[config.mk]
export PLATFORM = ihp-sg13g2
export DESIGN_NAME = gc_host_poller
export DESIGN_NICKNAME = d
export VERILOG_FILES = /design/src/rtl/gc_host_poller.sv
export SDC_FILE = /design/constraint.sdc
export NUM_CORES = 1
export LEC_CHECK = 0
export BUFFER_PORTS_ARGS = -buffer_cell sg13g2_buf_2
export CAP_MARGIN = 30
export CORE_MARGIN = 18
export CORE_UTILIZATION = 34
export CTS_CLUSTER_DIAMETER = 120
export DETAILED_ROUTE_END_ITERATION = 12
export SYNTH_ARGS = -nofsm -noshare
export SYNTH_HDL_FRONTEND = slang
export SYNTH_SLANG_ARGS = --single-unit
[constraint.sdc]
create_clock -name clk -period 3.86 [get_ports clk]
set_input_delay 0.772 -clock clk [delete_from_list [all_inputs] [get_ports clk]]
set_output_delay 0.772 -clock clk [all_outputs]
set_load 0.1 [all_outputs]
[src/rtl/gc_host_poller.sv]
// GameCube controller host: sends a 1..3 byte command on the open-drain data line, then collects the reply.
// Optional build macro GC_HOST_GLITCH_FILTER_EN adds a 3-sample majority filter after the synchronizer.
module gc_host_poller #(
    parameter int US_CYCLES  = 40,
    parameter int TIMEOUT_US = 200
) (
    input  logic        clk,
    input  logic        reset,
    input  logic        cmd_start,
    input  logic [23:0] cmd_data,
    input  logic [1:0]  cmd_len,
    input  logic [6:0]  rsp_len,
    input  logic        bus_in,
    output logic        bus_oe,
    output logic        busy,
    output logic [79:0] rsp_data,
    output logic [6:0]  rsp_bits,
    output logic        rsp_valid,
    output logic        timeout
);
    localparam int TW = $clog2(TIMEOUT_US * US_CYCLES + 4 * US_CYCLES + 1);
    localparam logic [TW-1:0] T_1US    = TW'(US_CYCLES);
    localparam logic [TW-1:0] T_3US    = TW'(3 * US_CYCLES);
    localparam logic [TW-1:0] T_5US    = TW'(5 * US_CYCLES);
    localparam logic [TW-1:0] T_1US_M1 = TW'(US_CYCLES - 1);
    localparam logic [TW-1:0] T_2US_M1 = TW'(2 * US_CYCLES - 1);
    localparam logic [TW-1:0] T_4US_M1 = TW'(4 * US_CYCLES - 1);
    localparam logic [TW-1:0] T_TO_M1  = TW'(TIMEOUT_US * US_CYCLES - 1);

    typedef enum logic [2:0] {IDLE, TX_BIT, TX_STOP, RX_WAIT, RX_BIT, DONE} state_t;

    state_t        state, state_nx;
    logic [1:0]    sync;
    logic          bus_f, bus_d, fall;
    logic [TW-1:0] tmr;
    logic [23:0]   tx_sr;
    logic [4:0]    bit_cnt, bit_last;
    logic [6:0]    len_q;
    logic          stop_q, smp_done;
    logic          accept, bit_end, smp_now, stuck;

    always_ff @(posedge clk or posedge reset) begin
        if (reset) sync <= 2'b11;
        else       sync <= {sync[0], bus_in};
    end

`ifdef GC_HOST_GLITCH_FILTER_EN
    logic [2:0] flt;

    always_ff @(posedge clk or posedge reset) begin
        if (reset) flt <= 3'b111;
        else       flt <= {flt[1:0], sync[1]};
    end

    assign bus_f = (flt[0] & flt[1]) | (flt[0] & flt[2]) | (flt[1] & flt[2]);
`else
    assign bus_f = sync[1];
`endif

    always_ff @(posedge clk or posedge reset) begin
        if (reset) bus_d <= 1'b1;
        else       bus_d <= bus_f;
    end

    assign fall    = bus_d & ~bus_f;
    assign accept  = (state == IDLE) && cmd_start;
    assign bit_end = (state == TX_BIT) && (tmr == T_4US_M1);
    assign smp_now = (state == RX_BIT) && !stop_q && !smp_done && (tmr == T_2US_M1);
    // Any low phase longer than 5 us is a stuck line, data or stop bit alike.
    assign stuck   = (state == RX_BIT) && !bus_f && (tmr >= T_5US);

    always_ff @(posedge clk or posedge reset) begin
        if (reset) state <= IDLE;
        else       state <= state_nx;
    end

    always_comb begin
        state_nx = state;
        case (state)
            IDLE:    if (cmd_start) state_nx = TX_BIT;
            TX_BIT:  if (bit_end && (bit_cnt == bit_last)) state_nx = TX_STOP;
            TX_STOP: if (tmr == T_1US_M1) state_nx = (len_q == 7'd0) ? DONE : RX_WAIT;
            RX_WAIT: begin
                if (fall)                  state_nx = RX_BIT;
                else if (tmr == T_TO_M1)   state_nx = IDLE;
            end
            RX_BIT: begin
                if (stuck)                 state_nx = IDLE;
                else if (bus_f && stop_q)  state_nx = DONE;
                else if (bus_f && smp_done) state_nx = RX_WAIT;
            end
            DONE:    state_nx = IDLE;
            default: state_nx = IDLE;
        endcase
    end

    always_comb begin
        bus_oe    = 1'b0;
        rsp_valid = 1'b0;
        timeout   = 1'b0;
        case (state)
            TX_BIT:  bus_oe = tx_sr[23] ? (tmr < T_1US) : (tmr < T_3US);
            TX_STOP: bus_oe = 1'b1;
            RX_WAIT: timeout = !fall && (tmr == T_TO_M1);
            RX_BIT:  timeout = stuck;
            DONE:    rsp_valid = 1'b1;
            default: ;
        endcase
        busy = (state != IDLE) && (state != DONE) && !timeout;
    end

    always_ff @(posedge clk or posedge reset) begin
        if (reset) begin
            tmr      <= '0;
            tx_sr    <= '0;
            bit_cnt  <= '0;
            bit_last <= '0;
            len_q    <= '0;
            stop_q   <= 1'b0;
            smp_done <= 1'b0;
            rsp_data <= '0;
            rsp_bits <= '0;
        end else begin
            // One timer serves bit timing, sample point and both watchdogs; it restarts on every state change.
            if ((state_nx != state) || bit_end) tmr <= '0;
            else if (state != IDLE)              tmr <= tmr + 1'b1;

            if (accept) begin
                tx_sr    <= cmd_data;
                bit_cnt  <= '0;
                bit_last <= (cmd_len == 2'd0) ? 5'd7 : {cmd_len - 2'd1, 3'b111};
                len_q    <= (rsp_len > 7'd80) ? 7'd80 : rsp_len;
                rsp_data <= '0;
                rsp_bits <= '0;
            end

            if (bit_end) begin
                tx_sr   <= {tx_sr[22:0], 1'b0};
                bit_cnt <= bit_cnt + 1'b1;
            end

            // The edge after the last expected data bit is the controller stop bit.
            if ((state == RX_WAIT) && fall) begin
                stop_q   <= (rsp_bits == len_q);
                smp_done <= 1'b0;
            end

            if (smp_now) begin
                rsp_data <= {rsp_data[78:0], bus_f};
                rsp_bits <= rsp_bits + 1'b1;
                smp_done <= 1'b1;
            end
        end
    end
endmodule
---- Word level (Yosys, flattened, before mapping) ----
Index checks and enable logic that the tools add are counted.
word-level totals
  output and inout port bits .............. 91
  bits of input ports ..................... 37
  bits in registers ....................... 149
operators by class
  reductions and logical operators ........ 28
  bitwise gates (word level) .............. 2
  equal/unequal tests ..................... 13
  multiplexer cells ....................... 28
  $add $sub $neg .......................... 4
  order comparisons ....................... 4
operators by type and width
  kind                     number
  $mux W80                 2
  $mux W24                 2
  $mux W3                  9
  $mux W13                 2
  $mux W7                  3
  $mux W5                  3
  $pmux W3 S5              1
  $logic_and A1 B1 Y1      14
  $add A13 B1 Y13 const B  1
  $eq A13 B13 Y1 const B   1
  $eq A13 B6 Y1 const B    1
  $eq A13 B7 Y1 const B    1
  $eq A13 B8 Y1 const B    1
  $ge A13 B8 Y1 const B    1
  $lt A13 B6 Y1 const B    1
  $lt A13 B7 Y1 const B    1
  $reduce_bool A2 Y1       4
  $add A7 B1 Y7 const B    1
  $eq A7 B7 Y1             1
  $gt A7 B7 Y1 const B     1
  $logic_not A7 Y1         1
  $eq A3 B2 Y1 const B     2
  $eq A3 B3 Y1 const B     2
  $add A5 B1 Y5 const B    1
  14 further kinds         22

---- Logic depth before layout (Yosys ltp) ----
Gate-level depths: netlist of the first run.
  depth in word-level cells ............... 8
  gate-level depth with buffers ........... 9
  mapped depth without buffers ............ 6

---- Least setup slack after synthesis of the first run ----
OpenSTA, ideal clock, no wires.
  path type ............................... reg-to-output
  start ................................... register tmr[3]
  end ..................................... output port busy
  slack ................................... 0.986 ns
  cell stages (with the launch flop) ...... 7
  path buffers ............................ 1
  data arrival time ....................... 2.102 ns
  path through ............................ dfrbpq_1 -> buf_4 -> nand2_1 -> nor4_1 -> nand2_1 -> o21ai_1 -> a21oi_1
between the ends
  cells in the longest elaborated chain, start to end .. 5
RTL lines
  element                                                 RTL line  source
  start, declared                                         35        logic [TW-1:0] tmr;
  start signal, assigned                                  126       else if (state != IDLE) tmr <= tmr + 1'b1;
  $ge A13 B8 Y1 / $eq A13 B13 Y1 (equally long branches)  70, 104
  $logic_and A1 B1 Y1 (on tied branches)                  70, 104
  $pmux W1 S2 (*)                                         101       case (state)
  named net timeout                                       19        output logic timeout
  $logic_not A1 Y1 (*)                                    109       busy = (state != IDLE) && (state != DONE) && !timeout;
  $logic_and A1 B1 Y1 (*)                                 109
  end, declared                                           15        output logic busy,
The timed path passes the listed nets; every way through them passes the cells marked *.

---- Worst setup path after layout of the first run ----
  start ................................... register tmr[4]
  end ..................................... output port busy
between the ends
  cells in the longest elaborated chain, start to end .. 5
RTL lines
  element                                                 RTL line
  $ge A13 B8 Y1 / $eq A13 B13 Y1 (equally long branches)  70, 104
  $logic_and A1 B1 Y1 (on tied branches)                  70, 104
  $pmux W1 S2 (*)                                         101
  $logic_not A1 Y1 (*)                                    109
  $logic_and A1 B1 Y1 (*)                                 109
Mark *: on every way between the ends. The rest lies on a longest branch, timed or not.

==> results of run 1 <==
## where the power goes
part	internal [mW]	switching, mW	total, mW
clock	1.24	0.541	1.78
sequential	1.92	0.000617	1.92
combinational	0.0135	0.0261	0.0397
total	3.17	0.568	3.74
## cell families after synthesis
| logic type | share of synthesized area (%) |
|---|---|
| AO/OA/AOI/OAI | 11.6 |
| XOR/XNOR | 3.04 |
| buffers and inverters | 9.21 |
| flip-flops | 57.9 |
| multiplexers | 0.146 |
| AND/OR/NAND/NOR | 18.1 |
## stage by stage
step / setup slack [ns] / cell area (um2) / cells
2_1_floorplan: 0.374 / 12400 / 735
3_3_place_gp: 1.80 / 13600 / 887
3_5_place_dp: 1.78 / 13600 / 887
4_1_cts: 1.49 / 15200 / 949
5_1_grt: 1.28 / 15200 / 949
6_report: 1.50 / 15200 / 949
## worst min-delay path by stage
stage | start | to
floorplan | sync[0] | sync[1]
CTS | sync[0] | sync[1]
global route | sync[0] | sync[1]
detailed placement | sync[0] | sync[1]
finish | sync[0] | sync[1]
global placement | sync[0] | sync[1]
## area by class of cell
class | count | area (um2)
Inverter | 100 | 544
Sequential cell | 147 | 7200
Clock inverter | 13 | 70.8
Multi-Input combinational cell | 433 | 4090
Fill cell | 2193 | 20900
Clock buffer | 49 | 1500
Timing Repair Buffer | 207 | 1750
## layout by cell type (no fill, tap or decap), drive strengths merged
cell type,n
a221oi,2
and2,7
buf,256
or2,2
a22oi,30
and3,2
or4,2
nand4,11
nor2b,5
or3,1
nand2b,8
xnor2,12
nand3b,3
mux2,1
o21ai,105
nand2,66
a21oi,9
nor4,8
xor2,14
inv,113
dfrbpq,147
nand3,94
nor2,33
a21o,4
nor3,12
and4,2
## flip-flops by register name (all words and copies together), names as in the netlist
signal,flops
stop_q,1
tmr,13
len_q,7
rsp_bits,7
bit_cnt,5
bus_d,1
smp_done,1
rsp_data,80
tx_sr,24
sync,2
bit_last,3
state,3
## synth_stat cells, drive strengths merged, types with 3 or more instances
cell    instances
xnor2          12
a21oi           9
xor2           14
inv           100
nor4            8
a22oi          30
nor2b           5
o21ai         105
buf            55
nand3b          3
nor3           12
a21o            4
and2            7
nor2           33
nand2b          8
dfrbpq        147
nand4          11
nand2          66
nand3          94
## routing by layer
layer	global-route usage, %	share of wire, %	vias up
Metal2	14.9	51	2483
Metal3	11.0	48	58
Metal5	0	0.028	-
Metal1	-	-	2994
Metal4	0	1.4	2
==> reports/results.tsv, run 1 <==
stage	metric	value	unit
routing	drc violations	0	
clock_tree	Clock Sinks	147	
yosys	Post-synth top flop	dfrbpq_1	
worst_setup_path	R2R depth	8	
yosys	post-synthesis instance total	735	
floorplanning	Die Footprint	51600	um2
finish	fin util	42.1	%
floorplanning	row count	50	
timing	Setup TNS	0	ns
yosys	register bit total from synthesis	147	
yosys	top cell type's share of synthesized area	57.9	%
routing	Metal3 wire length	11700	um
timing	max-fanout violation count	1	
yosys	Netlist cell types	32	
clock_tree	Clock Latency Late Sink	0.39	ns
worst_setup_path	critical path data arrival time	1.59	ns
worst_setup_path	crit-path leading delay family	simple AND/OR/NAND/NOR gates	
place	port buffer count	127	
global_routing	GR Util All Layers	6.39	%
global_routing	number of global-route vias before repair	5891	
yosys	post-synthesis cell area	12400	um2
clock_tree	CTS H-tree lvls	5	
worst_setup_path	crit-path most repeated cell	a21oi_1	
floorplanning	Tapcell Cnt	0	
clock_tree	number of gates resized after CTS	0	
routing	antenna-violating nets left	0	
worst_setup_path	critical path, cell by cell	or3_1, nand4_1, a21oi_1, nand2_1, o21ai_1, a21oi_1, buf_2	
place	dpl hpwl	18800	um
routing	total number of vias	5537	
global_routing	largest net degree at the start of global routing	17	
routing	drt wl/cell	25.9	um
finish	Final nets	975	
worst_setup_path	R2R Setup Slk	1.84	ns
global_routing	initial antenna violation count	0	
status	run status	finished with violations	
run	max_cap viols	0	
finish	Area Growth Syn to Fin	21.9	%
timing	Final Skew	0.0341	ns
worst_setup_path	Worst setup EP type	output pin	
power_and_ir_drop	pwr dens	247	nW/um2
worst_setup_path	cell depth of the worst setup path	7	
routing	final wirelength	24600	um
worst_setup_path	RR Startpoint	tmr[0]	
power_and_ir_drop	worst vdd ir	3060	uV
routing	DRT Metal2 WL	12500	um
clock_tree	CTS max path bufs	3	
worst_setup_path	Crit Path Max Fanout	6	
power_and_ir_drop	total power	3.74	mW
timing	WHS	0.194	ns
yosys	Synth area leaders	dfrbpq_1, o21ai_1, nand3_1	
clock_tree	number of buffers added for setup after CTS	0	
clock_tree	clock transition at the registers of the reported paths	0.03	ns
routing	drt first pass iters	4	
finish	# diodes	0	
floorplanning	Die X	227	um
timing	Max Freq	424	MHz
worst_setup_path	crit start category	flop	
worst_setup_path	Reg2Reg Capture Point	rsp_data[67]	
global_routing	gr ovfl total	0	
timing	Tcrit/Tclk final	61.2	%
floorplanning	Top Ports	128	
worst_setup_path	Critical path buffers and inverters	1	
power_and_ir_drop	Pleak	1410	nW
floorplanning	core box area	36000	um2
yosys	Ys Warns	1	
worst_setup_path	start point of the critical path	tmr[4]	
timing	Rel. slew slack	78.7	%
worst_setup_path	Slowest-stage cell, CP	dfrbpq_1	
timing	Final min period	2.36	ns
yosys	Post-Syn Nets	772	
routing	Via density	5.83	
finish	share of layout cells above drive strength 1	19.5	%
yosys	post-synthesis sequential area ratio	57.9	%
status	failing checks	max-fanout violations	
clock_tree	cts hold-fix bufs	0	
timing	unrepaired setup endpoints after global routing	no	
floorplanning	Starting Density	34.5	%
global_routing	global-route wire length before repair	38500	um
clock_tree	clk root buf	buf_8	
hold_path	HP Class	flop to flop	
routing	Starting DRT DRC Count	297	
clock_tree	CTS tree	built	
yosys	syn_area_per_cell	16.9	um2
worst_setup_path	peak per-stage delay on the critical path	0.26	ns
timing	Slew Viols, Final	0	
yosys	Yosys top cell by area	dfrbpq_1	
clock_tree	TritonCTS buffer count	49	
worst_setup_path	Worst Setup Path Type	flop to output pin	
timing	Final setup viols	0	
routing	Metal4 wire length	335	um
timing	worst slew pin tran	0.533	ns
floorplanning	height of the die	227	um
hold_path	WHS Path Cells	0	
timing	Final Hold Vio Count	0	
worst_setup_path	Critical Path Sink	busy	
place	RePlAce Congestion	0.545	
worst_setup_path	Req. time, crit path	3.09	ns
No activity file was read; power rests on OpenSTA's default activity.
==> inputs of run 2 (changes only) <==
ABC_AREA = 1   (was not set)
clock period = 2.4 ns   (was 3.86 ns; I/O delays follow)
==> run 2 against run 1 <==
Against the previous run:
- the run still ends with max-fanout violations unresolved
- clock skew is 0.029 ns lower
- utilization up 0.85 points
- critical path type unchanged
- highest routed layer is now Metal4
- sequential share of layout area increased by 0.37 points
- first-iteration DRC count is 40% lower
- critical endpoint unchanged
- cell area down 0.77%
==> reports/results.tsv, run 2 <==
stage	metric	value	unit	change
finish	Final nets	990		+1.5%
routing	Starting DRT DRC Count	177		-40%
finish	# diodes	0		unchanged
worst_setup_path	R2R depth	9		+1
timing	Slew Viols, Final	0		unchanged
routing	Metal3 wire length	11200	um	-4.3%
finish	Fill cells	2133		-2.7%
finish	area occupied by multi-input gates	3840	um2	-6.2%
finish	storage element area	7200	um2	unchanged
global_routing	initial antenna violation count	0		unchanged
routing	antenna-violating nets left	0		unchanged
worst_setup_path	critical path data arrival time	1.47	ns	-0.12 ns
floorplanning	Top Ports	128		unchanged
global_routing	global-route wire length before repair	38300	um	-0.73%
yosys	Yosys top cell by area	dfrbpq_1		
global_routing	largest net degree at the start of global routing	17		unchanged
worst_setup_path	Reg2Reg Capture Point	rsp_data[18]		
yosys	Post-synth top flop	dfrbpq_1		
worst_setup_path	RR Startpoint	tmr[7]		
yosys	post-synthesis cell area	12200	um2	-1.8%
yosys	post-synthesis sequential area ratio	59.0	%	+1.1 points
floorplanning	height of the die	226	um	-0.76%
worst_setup_path	critical path, cell by cell	nor2_1, nand2_1, nor2_2, nand2_1, nand2_1, o21ai_1, nor3_2, buf_2		
worst_setup_path	Req. time, crit path	1.92	ns	-1.17 ns
timing	Rel. slew slack	84.0	%	+5.2 points
place	DP Worst Slack	0.514	ns	-1.27 ns
run	max_cap viols	0		unchanged
routing	Top Layer Used	Metal4		
worst_setup_path	Worst Setup Path Type	flop to output pin		
global_routing	GR Util All Layers	6.41	%	+0.020 points
finish	Area Growth Syn to Fin	23.1	%	
floorplanning	Die X	226	um	-0.76%
yosys	top cell type's share of synthesized area	59.0	%	+1.1 points
yosys	syn_area_per_cell	16.4	um2	-2.9%
floorplanning	Die Footprint	50900	um2	-1.5%
routing	Via density	5.63		-3.5%
timing	worst slew pin tran	0.402	ns	-0.131 ns
worst_setup_path	Crit Path Max Fanout	5		-1
clock_tree	CTS tree	built		
clock_tree	TritonCTS buffer count	49		unchanged
yosys	Post-Syn Nets	780		+1.0%
floorplanning	row count	49		-2.0%
place	port buffer count	127		unchanged
yosys	Synth area leaders	dfrbpq_1, o21ai_1, nand2_1		
timing	max-fanout violation count	1		unchanged
finish	commonest non-fill, non-tap cell in the layout	inv_1		
hold_path	hold worst-path end	sync[1]		
finish	number of flip-flops in the largest register	80		unchanged
clock_tree	number of gates resized after CTS	0		unchanged
clock_tree	Clock Latency Late Sink	0.36	ns	-0.03 ns
yosys	most frequent cell after synthesis	dfrbpq_1		
hold_path	WHS Path Cells	0		unchanged
timing	Setup TNS	0	ns	unchanged
status	failing checks	max-fanout violations		
global_routing	gr ovfl total	0		unchanged
clock_tree	clock transition at the registers of the reported paths	0.03	ns	about the same
timing	Final Hold Vio Count	0		unchanged
timing	Final Skew	0.00473	ns	-0.0293 ns
timing	Final setup viols	0		unchanged
yosys	Ys Warns	1		unchanged
yosys	Synth top cells by count	dfrbpq_1, inv_1, o21ai_1		
timing	WHS	0.200	ns	+0.00640 ns
floorplanning	Tapcell Cnt	0		unchanged
timing	final worst slack	0.453	ns	-1.05 ns
place	dpl hpwl	18400	um	-2.4%
clock_tree	number of buffers added for setup after CTS	0		unchanged
place	RePlAce Congestion	0.518		-5.0%
clock_tree	CTS max path bufs	3		unchanged
status	run status	finished with violations		
timing	Final min period	1.95	ns	
finish	Largest Register	rsp_data		
finish	biggest regs	rsp_data x80, tx_sr x24, tmr x13		
global_routing	number of global-route vias before repair	5853		-0.65%
worst_setup_path	crit-path leading delay family	simple AND/OR/NAND/NOR gates		
finish	share of layout cells above drive strength 1	22.1	%	+2.6 points
power_and_ir_drop	worst vdd ir	7510	uV	+140%
power_and_ir_drop	Pleak	1350	nW	-3.9%
worst_setup_path	crit start category	flop		
clock_tree	CTS H-tree lvls	5		unchanged
clock_tree	Clock Sinks	147		unchanged
yosys	post-synthesis instance total	743		+1.1%
yosys	register bit total from synthesis	147		unchanged
worst_setup_path	crit-path most repeated cell	nand2_1		
clock_tree	clk root buf	buf_8		
timing	Max Freq	514	MHz	
worst_setup_path	R2R Setup Slk	0.53	ns	-1.31 ns
power_and_ir_drop	total power	5.94	mW	+59%
routing	total number of vias	5428		-2.0%
worst_setup_path	Critical path buffers and inverters	1		unchanged
yosys	Netlist cell types	30		-6.3%
floorplanning	core box area	35000	um2	-2.7%
routing	DRT Metal2 WL	12500	um	-0.14%
floorplanning	Starting Density	34.9	%	+0.34 points
hold_path	hold wc startpoint	sync[0]		
worst_setup_path	Worst setup EP type	output pin		
timing	Tcrit/Tclk final	81.1	%	
clock_tree	cts hold-fix bufs	0		unchanged
finish	commonest cells after routing, fill and taps aside	inv_1, dfrbpq_1, o21ai_1		
power_and_ir_drop	pwr dens	395	nW/um2	+60%
routing	drt wl/cell	24.9	um	-3.8%
hold_path	HP Class	flop to flop		
routing	drc violations	0		unchanged
worst_setup_path	peak per-stage delay on the critical path	0.25	ns	about the same
routing	drt first pass iters	4		unchanged
routing	final wirelength	24000	um	-2.3%
timing	unrepaired setup endpoints after global routing	no		
worst_setup_path	Slowest-stage cell, CP	buf_2		
routing	Metal4 wire length	299	um	-11%
run 2: through the flow:
stage	utilization (%)	std cells	cell area (um2)
after global placement	38.4	902	13500
after detailed placement	38.4	902	13500
after floorplan	-	743	12200
after CTS	42.9	964	15000
after global routing	42.9	964	15000
final	42.9	964	15000
run 2: report_power, final:
group	internal [mW]	switching [mW]
Combinational	0.0224	0.0445
Sequential	3.01	0.00125
Clock	1.99	0.872
run 2: final cells by class:
| class | count | area share, % |
|---|---|---|
| clock buffers | 49 | 10.0 |
| multi-input cells | 420 | 25.5 |
| flip-flops and latches | 147 | 47.9 |
| repair buffers | 193 | 10.9 |
| inverters | 142 | 5.25 |
| clock inverters | 13 | 0.471 |
run 2: worst max-delay path by stage:
stage | from | end | slack (ns) | depth (start not counted)
after global placement | tmr[7] | rsp_data[30] | 0.55 | 9
after CTS | tmr[8] | busy | 0.44 | 8
after detailed placement | state[0] | rsp_data[29] | 0.51 | 9
after global routing | tmr[11] | busy | 0.31 | 8
final | tmr[11] | busy | 0.45 | 8
after floorplan | state[0] | busy | 0.08 | 3
run 2: cell families after synthesis:
group | after synthesis | synth area share (%)
simple gates | 233 | 16.0
buf+inv | 176 | 9.69
compound gates | 165 | 12.7
flops | 147 | 59.0
xor+xnor | 22 | 2.61
run 2: metal layers:
layer / GRT usage (%) / up-vias
Metal5: 0 / -
Metal4: 0 / 0
Metal3: 10.9 / 53
Metal2: 15.2 / 2457
Metal1: - / 2918
==> inputs of run 3 (changes only) <==
clock period = 2 ns   (was 2.4 ns; I/O delays follow)
==> run 3 against run 2 <==
Against the previous run:
- the flow still finishes with violations (max-fanout violations)
- clock power rose by 20%
- flip-flop and latch count did not move
- hold slack got worse by 0.059 ns
- via count is 2.3% lower
- largest power group unchanged
- highest routed layer unchanged
==> reports/results.tsv, run 3 (synthesis gave the netlist of run 2 again) <==
stage	metric	value	unit	change
power_and_ir_drop	Sw Share	15.5	%	+0.074 points
worst_setup_path	start point of the critical path	state[2]		
routing	drc violations	0		unchanged
place	RePlAce Congestion	0.521		+0.54%
timing	Max Freq	551	MHz	
worst_setup_path	R2R Setup Slk	0.41	ns	-0.12 ns
routing	drt first pass iters	4		unchanged
finish	commonest cells after routing, fill and taps aside	inv_1, dfrbpq_1, o21ai_1, buf_2, nand2_1		
timing	WHS	0.141	ns	-0.0587 ns
place	port buffer count	127		unchanged
power_and_ir_drop	Comb pwr share	1.1	%	about the same
routing	antenna-violating nets left	0		unchanged
timing	max-fanout violation count	1		unchanged
clock_tree	number of buffers added for setup after CTS	0		unchanged
floorplanning	Starting Density	34.9	%	unchanged
timing	final worst slack	0.184	ns	-0.268 ns
timing	Final Hold Vio Count	0		unchanged
clock_tree	Clock Sinks	147		unchanged
timing	Slew Viols, Final	0		unchanged
run	max_cap viols	0		unchanged
status	failing checks	max-fanout violations		
worst_setup_path	RR Startpoint	tmr[0]		
clock_tree	clk root buf	buf_8		
floorplanning	height of the die	226	um	unchanged
timing	worst slew pin tran	0.288	ns	-0.114 ns
routing	Starting DRT DRC Count	232		+31%
worst_setup_path	Worst Setup Path Type	flop to output pin		
power_and_ir_drop	Pleak	1350	nW	-0.29%
power_and_ir_drop	pwr dens	473	nW/um2	+20%
floorplanning	Tapcell Cnt	0		unchanged
worst_setup_path	Reg2Reg Capture Point	rsp_data[52]		
finish	Largest Register	rsp_data		
floorplanning	Die Footprint	50900	um2	unchanged
worst_setup_path	Critical Path Sink	timeout		
global_routing	number of global-route vias before repair	5702		-2.6%
worst_setup_path	Worst setup EP type	output pin		
timing	Tcrit/Tclk final	90.8	%	
clock_tree	TritonCTS buffer count	49		unchanged
finish	biggest regs	rsp_data x80, tx_sr x24, tmr x13		
clock_tree	CTS H-tree lvls	5		unchanged
clock_tree	cts hold-fix bufs	0		unchanged
finish	Fill cells	2138		+0.23%
global_routing	gr ovfl total	0		unchanged
timing	Setup TNS	0	ns	unchanged
routing	Metal4 wire length	103	um	-66%
finish	Area Growth Syn to Fin	23.6	%	
place	DP Worst Slack	0.412	ns	-0.102 ns
floorplanning	row count	49		unchanged
worst_setup_path	R2R depth	8		-1
clock_tree	CTS max path bufs	3		unchanged
routing	total number of vias	5302		-2.3%
power_and_ir_drop	Clock Power Share	48.2	%	about the same
clock_tree	number of gates resized after CTS	0		unchanged
timing	unrepaired setup endpoints after global routing	no		
place	Placed Cells	906		+0.44%
finish	share of layout cells above drive strength 1	22.3	%	+0.22 points
routing	final wirelength	24000	um	about the same
timing	Final Skew	0.00857	ns	+0.00384 ns
global_routing	initial antenna violation count	0		unchanged
floorplanning	Die X	226	um	unchanged
finish	commonest non-fill, non-tap cell in the layout	inv_1		
global_routing	GR Util All Layers	6.39	%	-0.021 points
clock_tree	Clock Latency Late Sink	0.37	ns	about the same
clock_tree	clock transition at the registers of the reported paths	0.03	ns	about the same
finish	number of flip-flops in the largest register	80		unchanged
power_and_ir_drop	switching power	1.11	mW	+21%
global_routing	global-route wire length before repair	37700	um	-1.5%
place	dpl hpwl	18200	um	-0.98%
clock_tree	CTS tree	built		
hold_path	HP Class	input port to flop		
power_and_ir_drop	worst vdd ir	9600	uV	+28%
status	run status	finished with violations		
routing	drt wl/cell	24.8	um	-0.50%
worst_setup_path	Crit Path Max Fanout	4		-1
finish	Finished Layout Cells	968		+0.41%
timing	Final setup viols	0		unchanged
timing	Final min period	1.82	ns	
timing	Rel. slew slack	88.5	%	+4.5 points
floorplanning	Top Ports	128		unchanged
floorplanning	core box area	35000	um2	unchanged
finish	Final nets	994		+0.40%
routing	Via density	5.48		-2.7%
power_and_ir_drop	Int Power	6.03	mW	+20%
power_and_ir_drop	Reg power frac	50.6	%	about the same
global_routing	largest net degree at the start of global routing	17		unchanged
worst_setup_path	crit start category	flop		
finish	# diodes	0		unchanged
worst_setup_path	critical path data arrival time	1.42	ns	-0.05 ns
worst_setup_path	Req. time, crit path	1.60	ns	-0.32 ns
routing	DRT Metal2 WL	13200	um	+5.5%
routing	Metal3 wire length	10700	um	-4.6%
==> run 3: cell count changes in the layout (fill, tap and decap cells not counted), sizes merged <==
cell  previous run  this run
buf            242       246
==> run 3: metrics by stage <==
step	util (%)	area, um2	power, mW
after global placement	38.6	13500	3.73
after CTS	43.1	15100	7.20
final	43.1	15100	7.14
after detailed placement	38.6	13500	3.73
after global routing	43.1	15100	7.35
after floorplan	-	12200	3.68
==> run 3: power by group through the flow <==
stage                     combinational [mW]  clock (mW)  sequential [mW]
after floorplan                       0.0300           0             3.65
after global placement                0.0832           0             3.64
after detailed placement              0.0835           0             3.64
after CTS                             0.0839        3.50             3.62
after global routing                  0.0915        3.64             3.61
final                                 0.0819        3.44             3.62
==> run 3: worst min path at each step <==
stage / start / slack, ns / end / cells past startpoint
2_1_floorplan: sync[0] / 0.18 / sync[1] / 0
3_3_place_gp: sync[0] / 0.18 / sync[1] / 0
3_5_place_dp: sync[0] / 0.19 / sync[1] / 0
4_1_cts: bus_in / 0.12 / sync[0] / 2
5_1_grt: bus_in / 0.11 / sync[0] / 2
6_report: bus_in / 0.14 / sync[0] / 2
==> run 3: routing by layer <==
layer / up-vias / global-route usage [%] / share of wire [%]
Metal1: 2917 / - / -
Metal2: 2354 / 15.8 / 55
Metal3: 31 / 10.3 / 45
Metal4: 0 / 0 / 0.43
Metal5: - / 0 / 0
==> run 3: area by class of cell <==
cell class                      count  area, um2  share of cell area, %
Timing Repair Buffer              197       1690                   11.2
Inverter                          142        789                   5.23
Sequential cell                   147       7200                   47.7
Multi-Input combinational cell    420       3840                   25.5
Clock inverter                     13       70.8                  0.469
Clock buffer                       49       1500                   9.97
==> run 3: critical path: stages (launching register included) <==
cell and delay (ns):
dfrbpq_1 0.22, inv_2 0.07, nand3_1 0.12, a21oi_1 0.16, nand3_1 0.11, o21ai_1 0.09, buf_2 0.26
